## config.mk

```make
export PLATFORM = ihp-sg13g2
export DESIGN_NAME = rv_dmem_arbiter
export DESIGN_NICKNAME = d
export VERILOG_FILES = /design/src/rtl/rv_dmem_arbiter.sv
export SDC_FILE = /design/constraint.sdc
export NUM_CORES = 1
export LEC_CHECK = 0
export ABC_AREA = 1
export ABC_CLOCK_PERIOD_IN_PS = 1200
export BUFFER_PORTS_ARGS = -buffer_cell sg13g2_buf_2
export CAP_MARGIN = 20
export CORE_MARGIN = 20
export CORE_UTILIZATION = 30
export DETAILED_ROUTE_END_ITERATION = 10
export GPL_ROUTABILITY_DRIVEN = 0
export PLACE_DENSITY_LB_ADDON = 0.3
export SLEW_MARGIN = 20
export SYNTH_ARGS = -nofsm -noshare
export SYNTH_HDL_FRONTEND = slang
export SYNTH_SLANG_ARGS = --single-unit
```

## constraint.sdc

```tcl
create_clock -name clk_i -period 1.2 [get_ports clk_i]
set_clock_uncertainty 0.2 [all_clocks]
set_input_delay 0.12 -clock clk_i [delete_from_list [all_inputs] [get_ports clk_i]]
set_output_delay 0.12 -clock clk_i [all_outputs]
set_load 0.01 [all_outputs]
```

## src/rtl/rv_dmem_arbiter.sv

```systemverilog
// Data-memory arbiter and access sequencer for the uRV core: shares one memory bus between core (C) and debug/DMA (D).
// Define URV_DMEM_RR_EN for round-robin arbitration; otherwise C has fixed priority.
module rv_dmem_arbiter #(
    parameter int TIMEOUT_CYCLES = 16
) (
    input  logic        clk_i,
    input  logic        rst_n_i,

    input  logic        c_req_i,
    input  logic        c_we_i,
    input  logic [31:0] c_addr_i,
    input  logic [31:0] c_data_s_i,
    input  logic [3:0]  c_sel_i,
    output logic [31:0] c_data_l_o,
    output logic        c_done_o,
    output logic        c_err_o,

    input  logic        d_req_i,
    input  logic        d_we_i,
    input  logic [31:0] d_addr_i,
    input  logic [31:0] d_data_s_i,
    input  logic [3:0]  d_sel_i,
    output logic [31:0] d_data_l_o,
    output logic        d_done_o,
    output logic        d_err_o,

    output logic [31:0] dm_addr_o,
    output logic [31:0] dm_data_s_o,
    output logic [3:0]  dm_data_select_o,
    output logic        dm_load_o,
    output logic        dm_store_o,
    input  logic [31:0] dm_data_l_i,
    input  logic        dm_ready_i,

    output logic        busy_o
);

    localparam int CNT_W = (TIMEOUT_CYCLES > 1) ? $clog2(TIMEOUT_CYCLES) : 1;
    localparam logic [CNT_W-1:0] CNT_LAST = CNT_W'((TIMEOUT_CYCLES > 0) ? TIMEOUT_CYCLES - 1 : 0);
    localparam bit TIMEOUT_EN = (TIMEOUT_CYCLES > 0);

    typedef enum logic [1:0] {
        IDLE   = 2'd0,
        BUSY_C = 2'd1,
        BUSY_D = 2'd2
    } state_t;

    state_t           state;
    state_t           state_next;
    logic             grant_c;
    logic             grant_d;
    logic             prefer_d;
    logic             busy_any;
    logic             timeout_hit;
    logic             finish;
    logic [CNT_W-1:0] wait_cnt;

`ifdef URV_DMEM_RR_EN
    logic last_d;

    // On contention the requester that was not served last goes first.
    assign prefer_d = !last_d;

    always_ff @(posedge clk_i) begin
        if (!rst_n_i) begin
            last_d <= 1'b1;
        end else if (grant_c) begin
            last_d <= 1'b0;
        end else if (grant_d) begin
            last_d <= 1'b1;
        end
    end
`else
    assign prefer_d = 1'b0;
`endif

    assign busy_any    = (state != IDLE);
    assign timeout_hit = TIMEOUT_EN && busy_any && (wait_cnt == CNT_LAST) && !dm_ready_i;
    assign finish      = busy_any && (dm_ready_i || timeout_hit);
    assign busy_o      = busy_any;

    always_comb begin
        state_next = state;
        grant_c    = 1'b0;
        grant_d    = 1'b0;
        case (state)
            IDLE: begin
                if (c_req_i && d_req_i) begin
                    grant_d = prefer_d;
                    grant_c = !prefer_d;
                end else begin
                    grant_c = c_req_i;
                    grant_d = d_req_i;
                end
                if (grant_c) begin
                    state_next = BUSY_C;
                end else if (grant_d) begin
                    state_next = BUSY_D;
                end
            end
            BUSY_C, BUSY_D: begin
                if (finish) begin
                    state_next = IDLE;
                end
            end
            default: state_next = IDLE;
        endcase
    end

    always_ff @(posedge clk_i) begin
        if (!rst_n_i) begin
            state <= IDLE;
        end else begin
            state <= state_next;
        end
    end

    // Grant latches the winner's request; the strobe drops when the access finishes.
    always_ff @(posedge clk_i) begin
        if (!rst_n_i) begin
            dm_addr_o        <= '0;
            dm_data_s_o      <= '0;
            dm_data_select_o <= '0;
            dm_load_o        <= 1'b0;
            dm_store_o       <= 1'b0;
            wait_cnt         <= '0;
        end else if (grant_c) begin
            dm_addr_o        <= c_addr_i;
            dm_data_s_o      <= c_data_s_i;
            dm_data_select_o <= c_sel_i;
            dm_load_o        <= !c_we_i;
            dm_store_o       <= c_we_i;
            wait_cnt         <= '0;
        end else if (grant_d) begin
            dm_addr_o        <= d_addr_i;
            dm_data_s_o      <= d_data_s_i;
            dm_data_select_o <= d_sel_i;
            dm_load_o        <= !d_we_i;
            dm_store_o       <= d_we_i;
            wait_cnt         <= '0;
        end else if (finish) begin
            dm_load_o        <= 1'b0;
            dm_store_o       <= 1'b0;
        end else if (busy_any && TIMEOUT_EN && (wait_cnt != CNT_LAST)) begin
            wait_cnt         <= wait_cnt + 1'b1;
        end
    end

    // Completion is combinational with ready; an access being killed by reset reports nothing.
    always_comb begin
        c_done_o   = rst_n_i && (state == BUSY_C) && finish;
        c_err_o    = rst_n_i && (state == BUSY_C) && timeout_hit;
        d_done_o   = rst_n_i && (state == BUSY_D) && finish;
        d_err_o    = rst_n_i && (state == BUSY_D) && timeout_hit;
        c_data_l_o = '0;
        d_data_l_o = '0;
        if (c_done_o && dm_ready_i && !dm_store_o) begin
            c_data_l_o = dm_data_l_i;
        end
        if (d_done_o && dm_ready_i && !dm_store_o) begin
            d_data_l_o = dm_data_l_i;
        end
    end

endmodule

```

==> impl_metrics.toml, run 1 <==
[setup_path]
crit_start = "state[0]"
start_kind = "register"
cp_max_fo = 7
ff2ff_path_depth = 11
crit_chain = "nand3b_1 > or2_2 > buf_8 > nor2_1 > buf_2"
worst_ep_required_time_ns = 0.88
rrSetupSlack_ns = -0.19
critPathCaptureType = "output pin"
critPathArrivalTime_ns = 1.16
critPathTopFamily = "simple AND/OR/NAND/NOR gates"
critPathMaxStageDelay_ns = 0.25
crit_type = "reg2out"
worstSetupEndpoint = "d_data_l_o[7]"
crit_buf_inv = 2
r2r-start = "state[0]"
r2r-end = "dm_data_select_o[3]"
cp_num_cells = 5
cpMaxStageDelayCell = "or2_2"

[status]
status = "complete, but fails checks"
violations = "max-fanout violations, negative setup slack"

[die]
ios = 314
die_w_um = 218
die_y_um = 218
core-area_um2 = 31000
dieArea_um2 = 47700
rows = 46
taps = 0
start_util_pct = 30.9

[synth]
synth.area.top_cells = "dfrbpq_1 39%, a21oi_2 19%, nor2_2 7.1%, o21ai_1 6.6%, nor2_1 6.3%"
synth_cell_type_count = 23
synth.avg_cell_area_um2 = 15.4
ys_warn_count = 1
ys_seq_elements = 76
yosys.area.top_type_share_pct = 39.0
netlist_area_um2 = 9550
seq_area_frac_synth_pct = 39.0
synth_cells = 619
synth_area_leader_cell = "dfrbpq_1"

[place]
place_area_um2 = 13400
portBuffers = 313
place_inst = 1075
hpwl_um = 22100

[route]
wl_metal4_um = 928
totalWireLength_um = 32200
wl_metal2_um = 17300
final_antenna_net_count = 0
vias_per_cell = 4.89
drtIter0Drc = 297
dr_wl_metal3_um = 13900
drtPass1Iterations = 5
dr_total_vias = 6180
detail_route.wl_per_cell_um = 25.4
drc_errors = 0

[finish]
stdcell_count = 1265
fin_area_um2 = 17600
nets = 1438
mostFrequentLayoutCells = "330 x buf_2, 142 x dlygate4sd3_1, 123 x a21oi_2, 112 x inv_1, 111 x nor2_2"
diodes = 0
synthToLayoutAreaGrowth_pct = 84.2
final_common_cell = "buf_2"
drive_gt1_share_pct = 52.7

[timing]
rsz0062_at_grt = "yes"
finalCritPeriodShare_pct = 123
worst_slack_ns = -0.275
drv_slew = 0
setup_violations = 139
slew_headroom_pct = 92.6
drv_fanout = 1
hold_viol_final = 0
max_freq_mhz = 678
worst_slew_pin_slew_ns = 0.185
hold_slack_ns = 0.0152
min_period_ns = 1.48

[cts]
cts_max_path_buffers = 2
numCtsBuffers = 17
clockRootBuffer = "buf_8"
clk_transition_reported_paths_ns = 0.03
clock_sinks = 76
cts_tree = "built"
insertion_delay_ns = 0.29
htreeDepth = 4

[grt]
groute.usage.overall_pct = 8.66
antenna_found_initial = 0
grt_pass1_wl_um = 46200
grt_pass1_vias = 6250
grt_start_max_net_pins = 17
grt-ovfl-total = 0

[power_and_ir_drop]
ir_worst_vdd_mv = 7.20
powerDensity_nw_per_um2 = 511
clkPwrFrac_pct = 31.8
p_leak_nw = 1040
switchingPower_mw = 1.93
combPwrFrac_pct = 25.3
sequentialPowerShare_pct = 42.9
p_int_mw = 7.06
fin_total_pwr_mw = 8.99
swShare_pct = 21.5

[flow_run]
cap_violations = 0

[worst_hold_path]
min_path_type = "in2reg"
## sequential cells by signal, summed over array words and instances (netlist names)
register / count
dm_addr_o: 32
state: 2
dm_data_select_o: 4
wait_cnt: 4
dm_load_o: 1
dm_data_s_o: 32
dm_store_o: 1
## kinds of logic (layout without fill, tap and decap cells)
family | Yosys count | in the layout | share of synthesized area (%)
buf+inv | 156 | 727 | 17.8
compound gates | 213 | 213 | 27.2
other cells | 1 | 76 | 0.0760
xor+xnor | 1 | 1 | 0.152
simple gates | 172 | 172 | 15.8
flops | 76 | 76 | 39.0
## cell usage after synthesis
| library cell | instances |
|---|---|
| a21oi_1 | 21 |
| a21oi_2 | 122 |
| buf_1 | 6 |
| buf_16 | 11 |
| buf_2 | 3 |
| buf_4 | 9 |
| buf_8 | 17 |
| dfrbpq_1 | 76 |
| inv_1 | 109 |
| inv_2 | 1 |
| nand2_1 | 13 |
| nand2_2 | 1 |
| nand2b_1 | 1 |
| nand3_1 | 1 |
| nand3b_1 | 3 |
| nor2_1 | 83 |
| nor2_2 | 62 |
| nor2b_1 | 2 |
| nor3_1 | 4 |
| o21ai_1 | 70 |
| or2_1 | 2 |
| tiehi | 1 |
| xor2_1 | 1 |
## per-stage QoR
stage	utilization, %	TNS, ns	worst slack (ns)
final	56.8	-23.27	-0.275
after global routing	56.8	-35.36	-0.368
after CTS	55.5	-21.74	-0.230
after detailed placement	43.3	-0.577	-0.0560
after global placement	43.3	-0.642	-0.0537
after floorplan	-	0	0.0756
## power by group through the flow
stage / logic, mW / registers (mW) / clock network, mW
CTS: 2.16 / 3.86 / 2.95
floorplan: 0.934 / 3.92 / 0
global route: 2.44 / 3.88 / 3.05
detailed placement: 1.67 / 3.89 / 0
global placement: 1.67 / 3.88 / 0
finish: 2.27 / 3.86 / 2.86
## worst min-delay path by stage
stage                         from         endpoint  slack [ns]  cells after the start
floorplan           d_data_s_i[10]  dm_data_s_o[10]        0.06                      2
global placement       wait_cnt[3]      wait_cnt[3]        0.09                      2
detailed placement     wait_cnt[3]      wait_cnt[3]        0.09                      2
CTS                     dm_ready_i      wait_cnt[0]        0.03                      6
global route               c_req_i         state[0]        0.01                      5
finish                     c_req_i         state[0]        0.02                      5
## worst reg2reg max path, delay by kind of cell, from the launching register on
family / cells / stage delay, ns
buffers and inverters: 6 / 0.53
AO/OA/AOI/OAI: 2 / 0.12
AND/OR/NAND/NOR: 3 / 0.25
flip-flops: 1 / 0.18
## cell type report
class                      count  area, um2
fill                        1610      13400
tie                           76        552
clock buffer                  17        749
clock inverter                 4       21.8
sequential                    76       3730
timing repair buffer         596       7600
inverter                     110        602
multi-input combinational    386       4350
## what timing repair did
item | in CTS | in global routing
setup buffers | 23 | 12
hold endpoints to repair | 76 | 0
setup endpoints to repair | 87 | 142
hold buffers | 142 | 0
gates resized for setup | 77 | 62
pin swaps | 22 | 11
## per-layer routing
metal / vias up / global-route usage [%] / part of all wire [%]
Metal1: 3243 / - / -
Metal2: 2785 / 22.3 / 54
Metal3: 152 / 13.2 / 43
Metal4: 0 / 0.129 / 2.9
Metal5: - / 0 / 0
(Power assumes the default switching activity.)
==> run 2, diff against run 1 <==
==> constraint.sdc (replaced) <==
create_clock -name clk_i -period 1.2 [get_ports clk_i]
set_clock_uncertainty 0.2 [all_clocks]
set_input_delay 0.12 -clock clk_i [delete_from_list [all_inputs] [get_ports clk_i]]
set_output_delay 0.12 -clock clk_i [all_outputs]
set_load 0.02 [all_outputs]
==> run 2 against run 1 <==
  * The flow still finishes with violations (max-fanout violations, negative setup slack)
  * Non-clock buffer count decreased by 2
  * Register-to-register slack improved by 0.04 ns
  * Via count decreased by 0.15%
  * Worst hold slack got worse by 0.0026 ns
  * Sequential cell count unchanged
==> impl_metrics.toml, run 2 (synthesis gave the netlist of run 1 again) <==
[status]
status = "complete, but fails checks"
violations = "max-fanout violations, negative setup slack"

[grt]
grt_start_max_net_pins = 17
grt-ovfl-total = 0
groute.usage.overall_pct = 8.36
antenna_found_initial = 0
grtUsagemetal3_pct = 13.0
metal2_usage_pct = 21.3
grt_pass1_vias = 6012
grt-busiest-layer = "Metal2"
use_metal4_pct = 0
grt_pass1_wl_um = 44500

[route]
drtIter0Drc = 293
dr_total_vias = 6171
detail_route.wl_per_cell_um = 26.4
totalWireLength_um = 33400
drc_errors = 0
vias_per_cell = 4.89
drtPass1Iterations = 5
final_antenna_net_count = 0

[setup_path]
cp_max_fo = 8
critPathCaptureType = "output pin"
crit_type = "reg2out"
cpMaxStageDelayCell = "dfrbpq_2"
worst_ep_required_time_ns = 0.88
crit_chain = "nand3b_1 > or2_1 > buf_8 > buf_8 > nor2_1 > buf_2"
cpMostUsedCell = "buf_8"
critPathArrivalTime_ns = 1.21
critPathMaxStageDelay_ns = 0.19
start_kind = "register"

[place]
hpwl_um = 22200
dpl_worst_slack_ns = -0.0716
place_inst = 1071
portBuffers = 313
place_area_um2 = 13400

[flow_run]
cap_violations = 0

[cts]
clk_transition_reported_paths_ns = 0.03
clockRootBuffer = "buf_8"
cts_tree = "built"
numCtsBuffers = 17
insertion_delay_ns = 0.29
htreeDepth = 4
clock_sinks = 76
cts_max_path_buffers = 2

[timing]
drv_fanout = 1
worst_slack_ns = -0.329
hold_viol_final = 0
worst_slew_pin_slew_ns = 0.182
min_period_ns = 1.53
finalCritPeriodShare_pct = 127
fin_tns_setup_ns = -24.34
drv_slew = 0
hold_slack_ns = 0.0126
setup_violations = 138
rsz0062_at_grt = "yes"
slew_headroom_pct = 92.8
max_freq_mhz = 654

[die]
dieArea_um2 = 47700
die_w_um = 218
start_util_pct = 30.9
rows = 46
ios = 314
taps = 0
core-area_um2 = 31000
die_y_um = 218

[power_and_ir_drop]
ir_worst_vdd_mv = 13.7
fin_total_pwr_mw = 9.12
powerDensity_nw_per_um2 = 493
p_leak_nw = 1020

[finish]
final_util_pct = 59.8
reg_top3 = "dm_addr_o x32, dm_data_s_o x32"
final_common_cell = "buf_2"
stdcell_count = 1263
drive_gt1_share_pct = 54.9
diodes = 0
nets = 1436
mostFrequentLayoutCells = "279 x buf_2, 141 x dlygate4sd3_1, 130 x nor2_2, 123 x a21oi_2, 111 x inv_1"
fin_area_um2 = 18500
synthToLayoutAreaGrowth_pct = 93.7

[worst_hold_path]
min_path_type = "in2reg"
[run 2: cell types whose count changed in the layout (fill, tap and decap cells not counted), moves of 3 or more]
cell and change:
dfrbpq_2 +3, buf_4 +5, buf_8 +47, nor2_1 -19
buf_16 +4, dfrbpq_1 -3, nor2_2 +19, buf_2 -51
buf_1 -7
[run 2: final timing paths]
path | slack (ns) | from | cells past startpoint | end
worst max-delay path | -0.33 | state[1] | 6 | c_data_l_o[28]
worst min-delay path | 0.01 | c_req_i | 5 | state[0]
worst max register to register | -0.15 | state[0] | 10 | dm_data_s_o[8]
worst min register to register | 0.11 | dm_load_o | 2 | dm_load_o
[run 2: final cells by class]
| cell class | instances | area (um2) |
|---|---|---|
| inverter | 110 | 604 |
| clock inverter | 4 | 21.8 |
| sequential | 76 | 3730 |
| tie | 76 | 552 |
| clock buffer | 17 | 749 |
| multi-input combinational | 386 | 4410 |
| fill | 1498 | 12500 |
| timing repair buffer | 594 | 8440 |
[run 2: routing by layer]
metal / part of all wire [%] / vias to the layer above / routed length, um
Metal5: 0 / - / 0
Metal4: 2.6 / 0 / 869
Metal3: 42 / 144 / 14200
Metal2: 55 / 2782 / 18400
Metal1: - / 3245 / -
[run 2: power breakdown]
group | switching (mW) | internal, mW
sequential | 0.0907 | 3.77
combinational | 1.09 | 1.34
clock | 0.834 | 2.00
[run 2: repair_timing]
action	in CTS	in global routing
setup endpoints to repair	88	145
setup buffers	8	28
hold endpoints to repair	76	0
gates cloned	0	0
hold buffers	142	0
pin swaps	1	27
resized for setup	85	129
[run 2: critical path, delay by kind of cell, from the launching register on]
family / cells / cell delay, ns
buf+inv: 3 / 0.34
flops: 1 / 0.19
simple gates: 3 / 0.38
==> run 3, diff against run 2 <==
--- a/config.mk
+++ b/config.mk
@@ -13,6 +13,7 @@
 export CORE_UTILIZATION = 30
 export DETAILED_ROUTE_END_ITERATION = 10
 export GPL_ROUTABILITY_DRIVEN = 0
+export GPL_TIMING_DRIVEN = 0
 export PLACE_DENSITY_LB_ADDON = 0.3
 export SLEW_MARGIN = 20
 export SYNTH_ARGS = -nofsm -noshare
==> run 3 against run 2 <==
  * The run still ends with max-fanout violations, negative setup slack unresolved
  * Via count up 2.7%
  * Sequential cell count unchanged
  * Global-route usage up 1.2 points
  * Routed wire length up 9.8%
  * Sequential share of layout area down 0.70 points
  * Critical path depth unchanged
  * First-iteration DRC count up 3.8%
  * Count of clock-buffer cells in the layout unchanged
  * Clock power up 1%
  * Combinational power up 9.5%
  * Final cell count down 0.40%
  * Critical endpoint is now c_data_l_o[19]
  * Highest routed layer unchanged
==> impl_metrics.toml, run 3 (synthesis gave the netlist of run 1 again) <==
[timing]
worst_slack_ns = -0.343
worst_slew_pin_slew_ns = 0.251
setup_violations = 144
min_period_ns = 1.54
rsz0062_at_grt = "yes"
max_freq_mhz = 648
hold_viol_final = 0
drv_slew = 0
slew_headroom_pct = 90.0
drv_fanout = 1
finalCritPeriodShare_pct = 129

[status]
status = "complete, but fails checks"
violations = "max-fanout violations, negative setup slack"

[route]
drc_errors = 0
drtPass1Iterations = 5
totalWireLength_um = 36700
detail_route.wl_per_cell_um = 29.1
dr_total_vias = 6335
vias_per_cell = 5.04
drtIter0Drc = 304
final_antenna_net_count = 0

[cts]
clockRootBuffer = "buf_8"
htreeDepth = 4
clk_transition_reported_paths_ns = 0.03
numCtsBuffers = 17
insertion_delay_ns = 0.30
cts_tree = "built"
clock_sinks = 76
cts_max_path_buffers = 2

[grt]
grt_pass1_vias = 6546
groute.usage.overall_pct = 9.58
grt-ovfl-total = 0
grt_pass1_wl_um = 50600
grt_start_max_net_pins = 17
antenna_found_initial = 0

[setup_path]
r2r-end = "wait_cnt[1]"
crit_type = "reg2out"
start_kind = "register"
r2r-start = "state[0]"
worst_ep_required_time_ns = 0.88
critPathCaptureType = "output pin"
cp_max_fo = 8
ff2ff_path_depth = 13
rrSetupSlack_ns = -0.26
critPathArrivalTime_ns = 1.22

[place]
portBuffers = 312
hpwl_um = 24400
place_area_um2 = 13200

[worst_hold_path]
worstHoldEndpoint = "wait_cnt[3]"
min_delay_path_depth = 2
hold_start = "wait_cnt[3]"
min_path_type = "reg2reg"

[power_and_ir_drop]
fin_total_pwr_mw = 9.39
powerDensity_nw_per_um2 = 490
p_leak_nw = 997
ir_worst_vdd_mv = 8.92

[die]
ios = 314
core-area_um2 = 31000
die_w_um = 218
dieArea_um2 = 47700
die_y_um = 218
taps = 0
start_util_pct = 30.9
rows = 46

[finish]
nets = 1431
fin_area_um2 = 19200
fill_cells = 1462
mostFrequentLayoutCells = "282 x buf_2, 142 x dlygate4sd3_1, 133 x a21oi_2, 127 x nor2_2, 111 x inv_1"
reg_top3 = "dm_addr_o x32, dm_data_s_o x32"
drive_gt1_share_pct = 56.6
final_common_cell = "buf_2"
diodes = 0
synthToLayoutAreaGrowth_pct = 101

[flow_run]
cap_violations = 0
## run 3: changes by cell type in the layout (fill, tap and decap cells not counted), sizes merged
cell,delta
dlygate4sd2,-1
buf,-5
dlygate4sd3,+1
## run 3: power breakdown
group | switching, mW | internal, mW
combinational | 1.18 | 1.48
clock | 0.871 | 2.01
sequential | 0.0943 | 3.77
## run 3: worst max path at each step
stage	slack, ns	endpoint	cells after the start	from
after floorplan	0.08	dm_addr_o[0]	7	state[1]
after global placement	-0.11	d_data_l_o[24]	7	rst_n_i
after detailed placement	-1.06	dm_data_s_o[1]	10	state[1]
after CTS	-0.31	c_data_l_o[15]	6	state[1]
after global routing	-0.42	d_data_l_o[31]	7	state[0]
final	-0.34	c_data_l_o[19]	6	state[1]
## run 3: final cells by class
| cell class | count | area [um2] | area share (%) |
|---|---|---|---|
| flip-flops and latches | 76 | 3730 | 19.5 |
| plain buffers | 42 | 1210 | 6.32 |
| clock inverters | 4 | 21.8 | 0.114 |
| tie cells | 76 | 552 | 2.88 |
| repair buffers | 547 | 7810 | 40.8 |
| inverters | 110 | 608 | 3.17 |
| clock buffers | 17 | 749 | 3.91 |
| multi-input cells | 386 | 4480 | 23.4 |
## run 3: worst max-delay path, stage by stage, from the launching register on
cell and delay (ns):
dfrbpq_2 0.19, nand3b_1 0.11, or2_2 0.21, buf_4 0.11, buf_8 0.09, nor2_1 0.08, buf_2 0.13
## run 3: per-stage QoR
step           instances  hold slack, ns  utilization, %  TNS (ns)  worst slack [ns]
5_1_grt             1258          0.0958            61.9    -39.75            -0.418
6_report            1258           0.111            61.9    -32.67            -0.343
2_1_floorplan        694          0.0557               -         0            0.0756
3_3_place_gp        1006          0.0893            41.8     -4.57            -0.108
4_1_cts             1256          0.0396            59.3    -33.90            -0.311
3_5_place_dp        1050          0.0931            42.8    -79.90             -1.06
## run 3: layer usage
| layer | share of wire (%) | track usage (%) | wire [um] |
|---|---|---|---|
| Metal3 | 43 | 14.8 | 15700 |
| Metal2 | 54 | 24.3 | 19600 |
| Metal5 | 0 | 0 | 0 |
| Metal4 | 3.7 | 0.341 | 1360 |
## run 3: what timing repair did
action                                  4_1_cts  5_1_grt
endpoints found under the setup margin      136      145
hold endpoints to repair                     75        0
hold buffers                                142        0
setup buffers                                57       12
resized for setup                           220       94
pin swaps                                    80       48
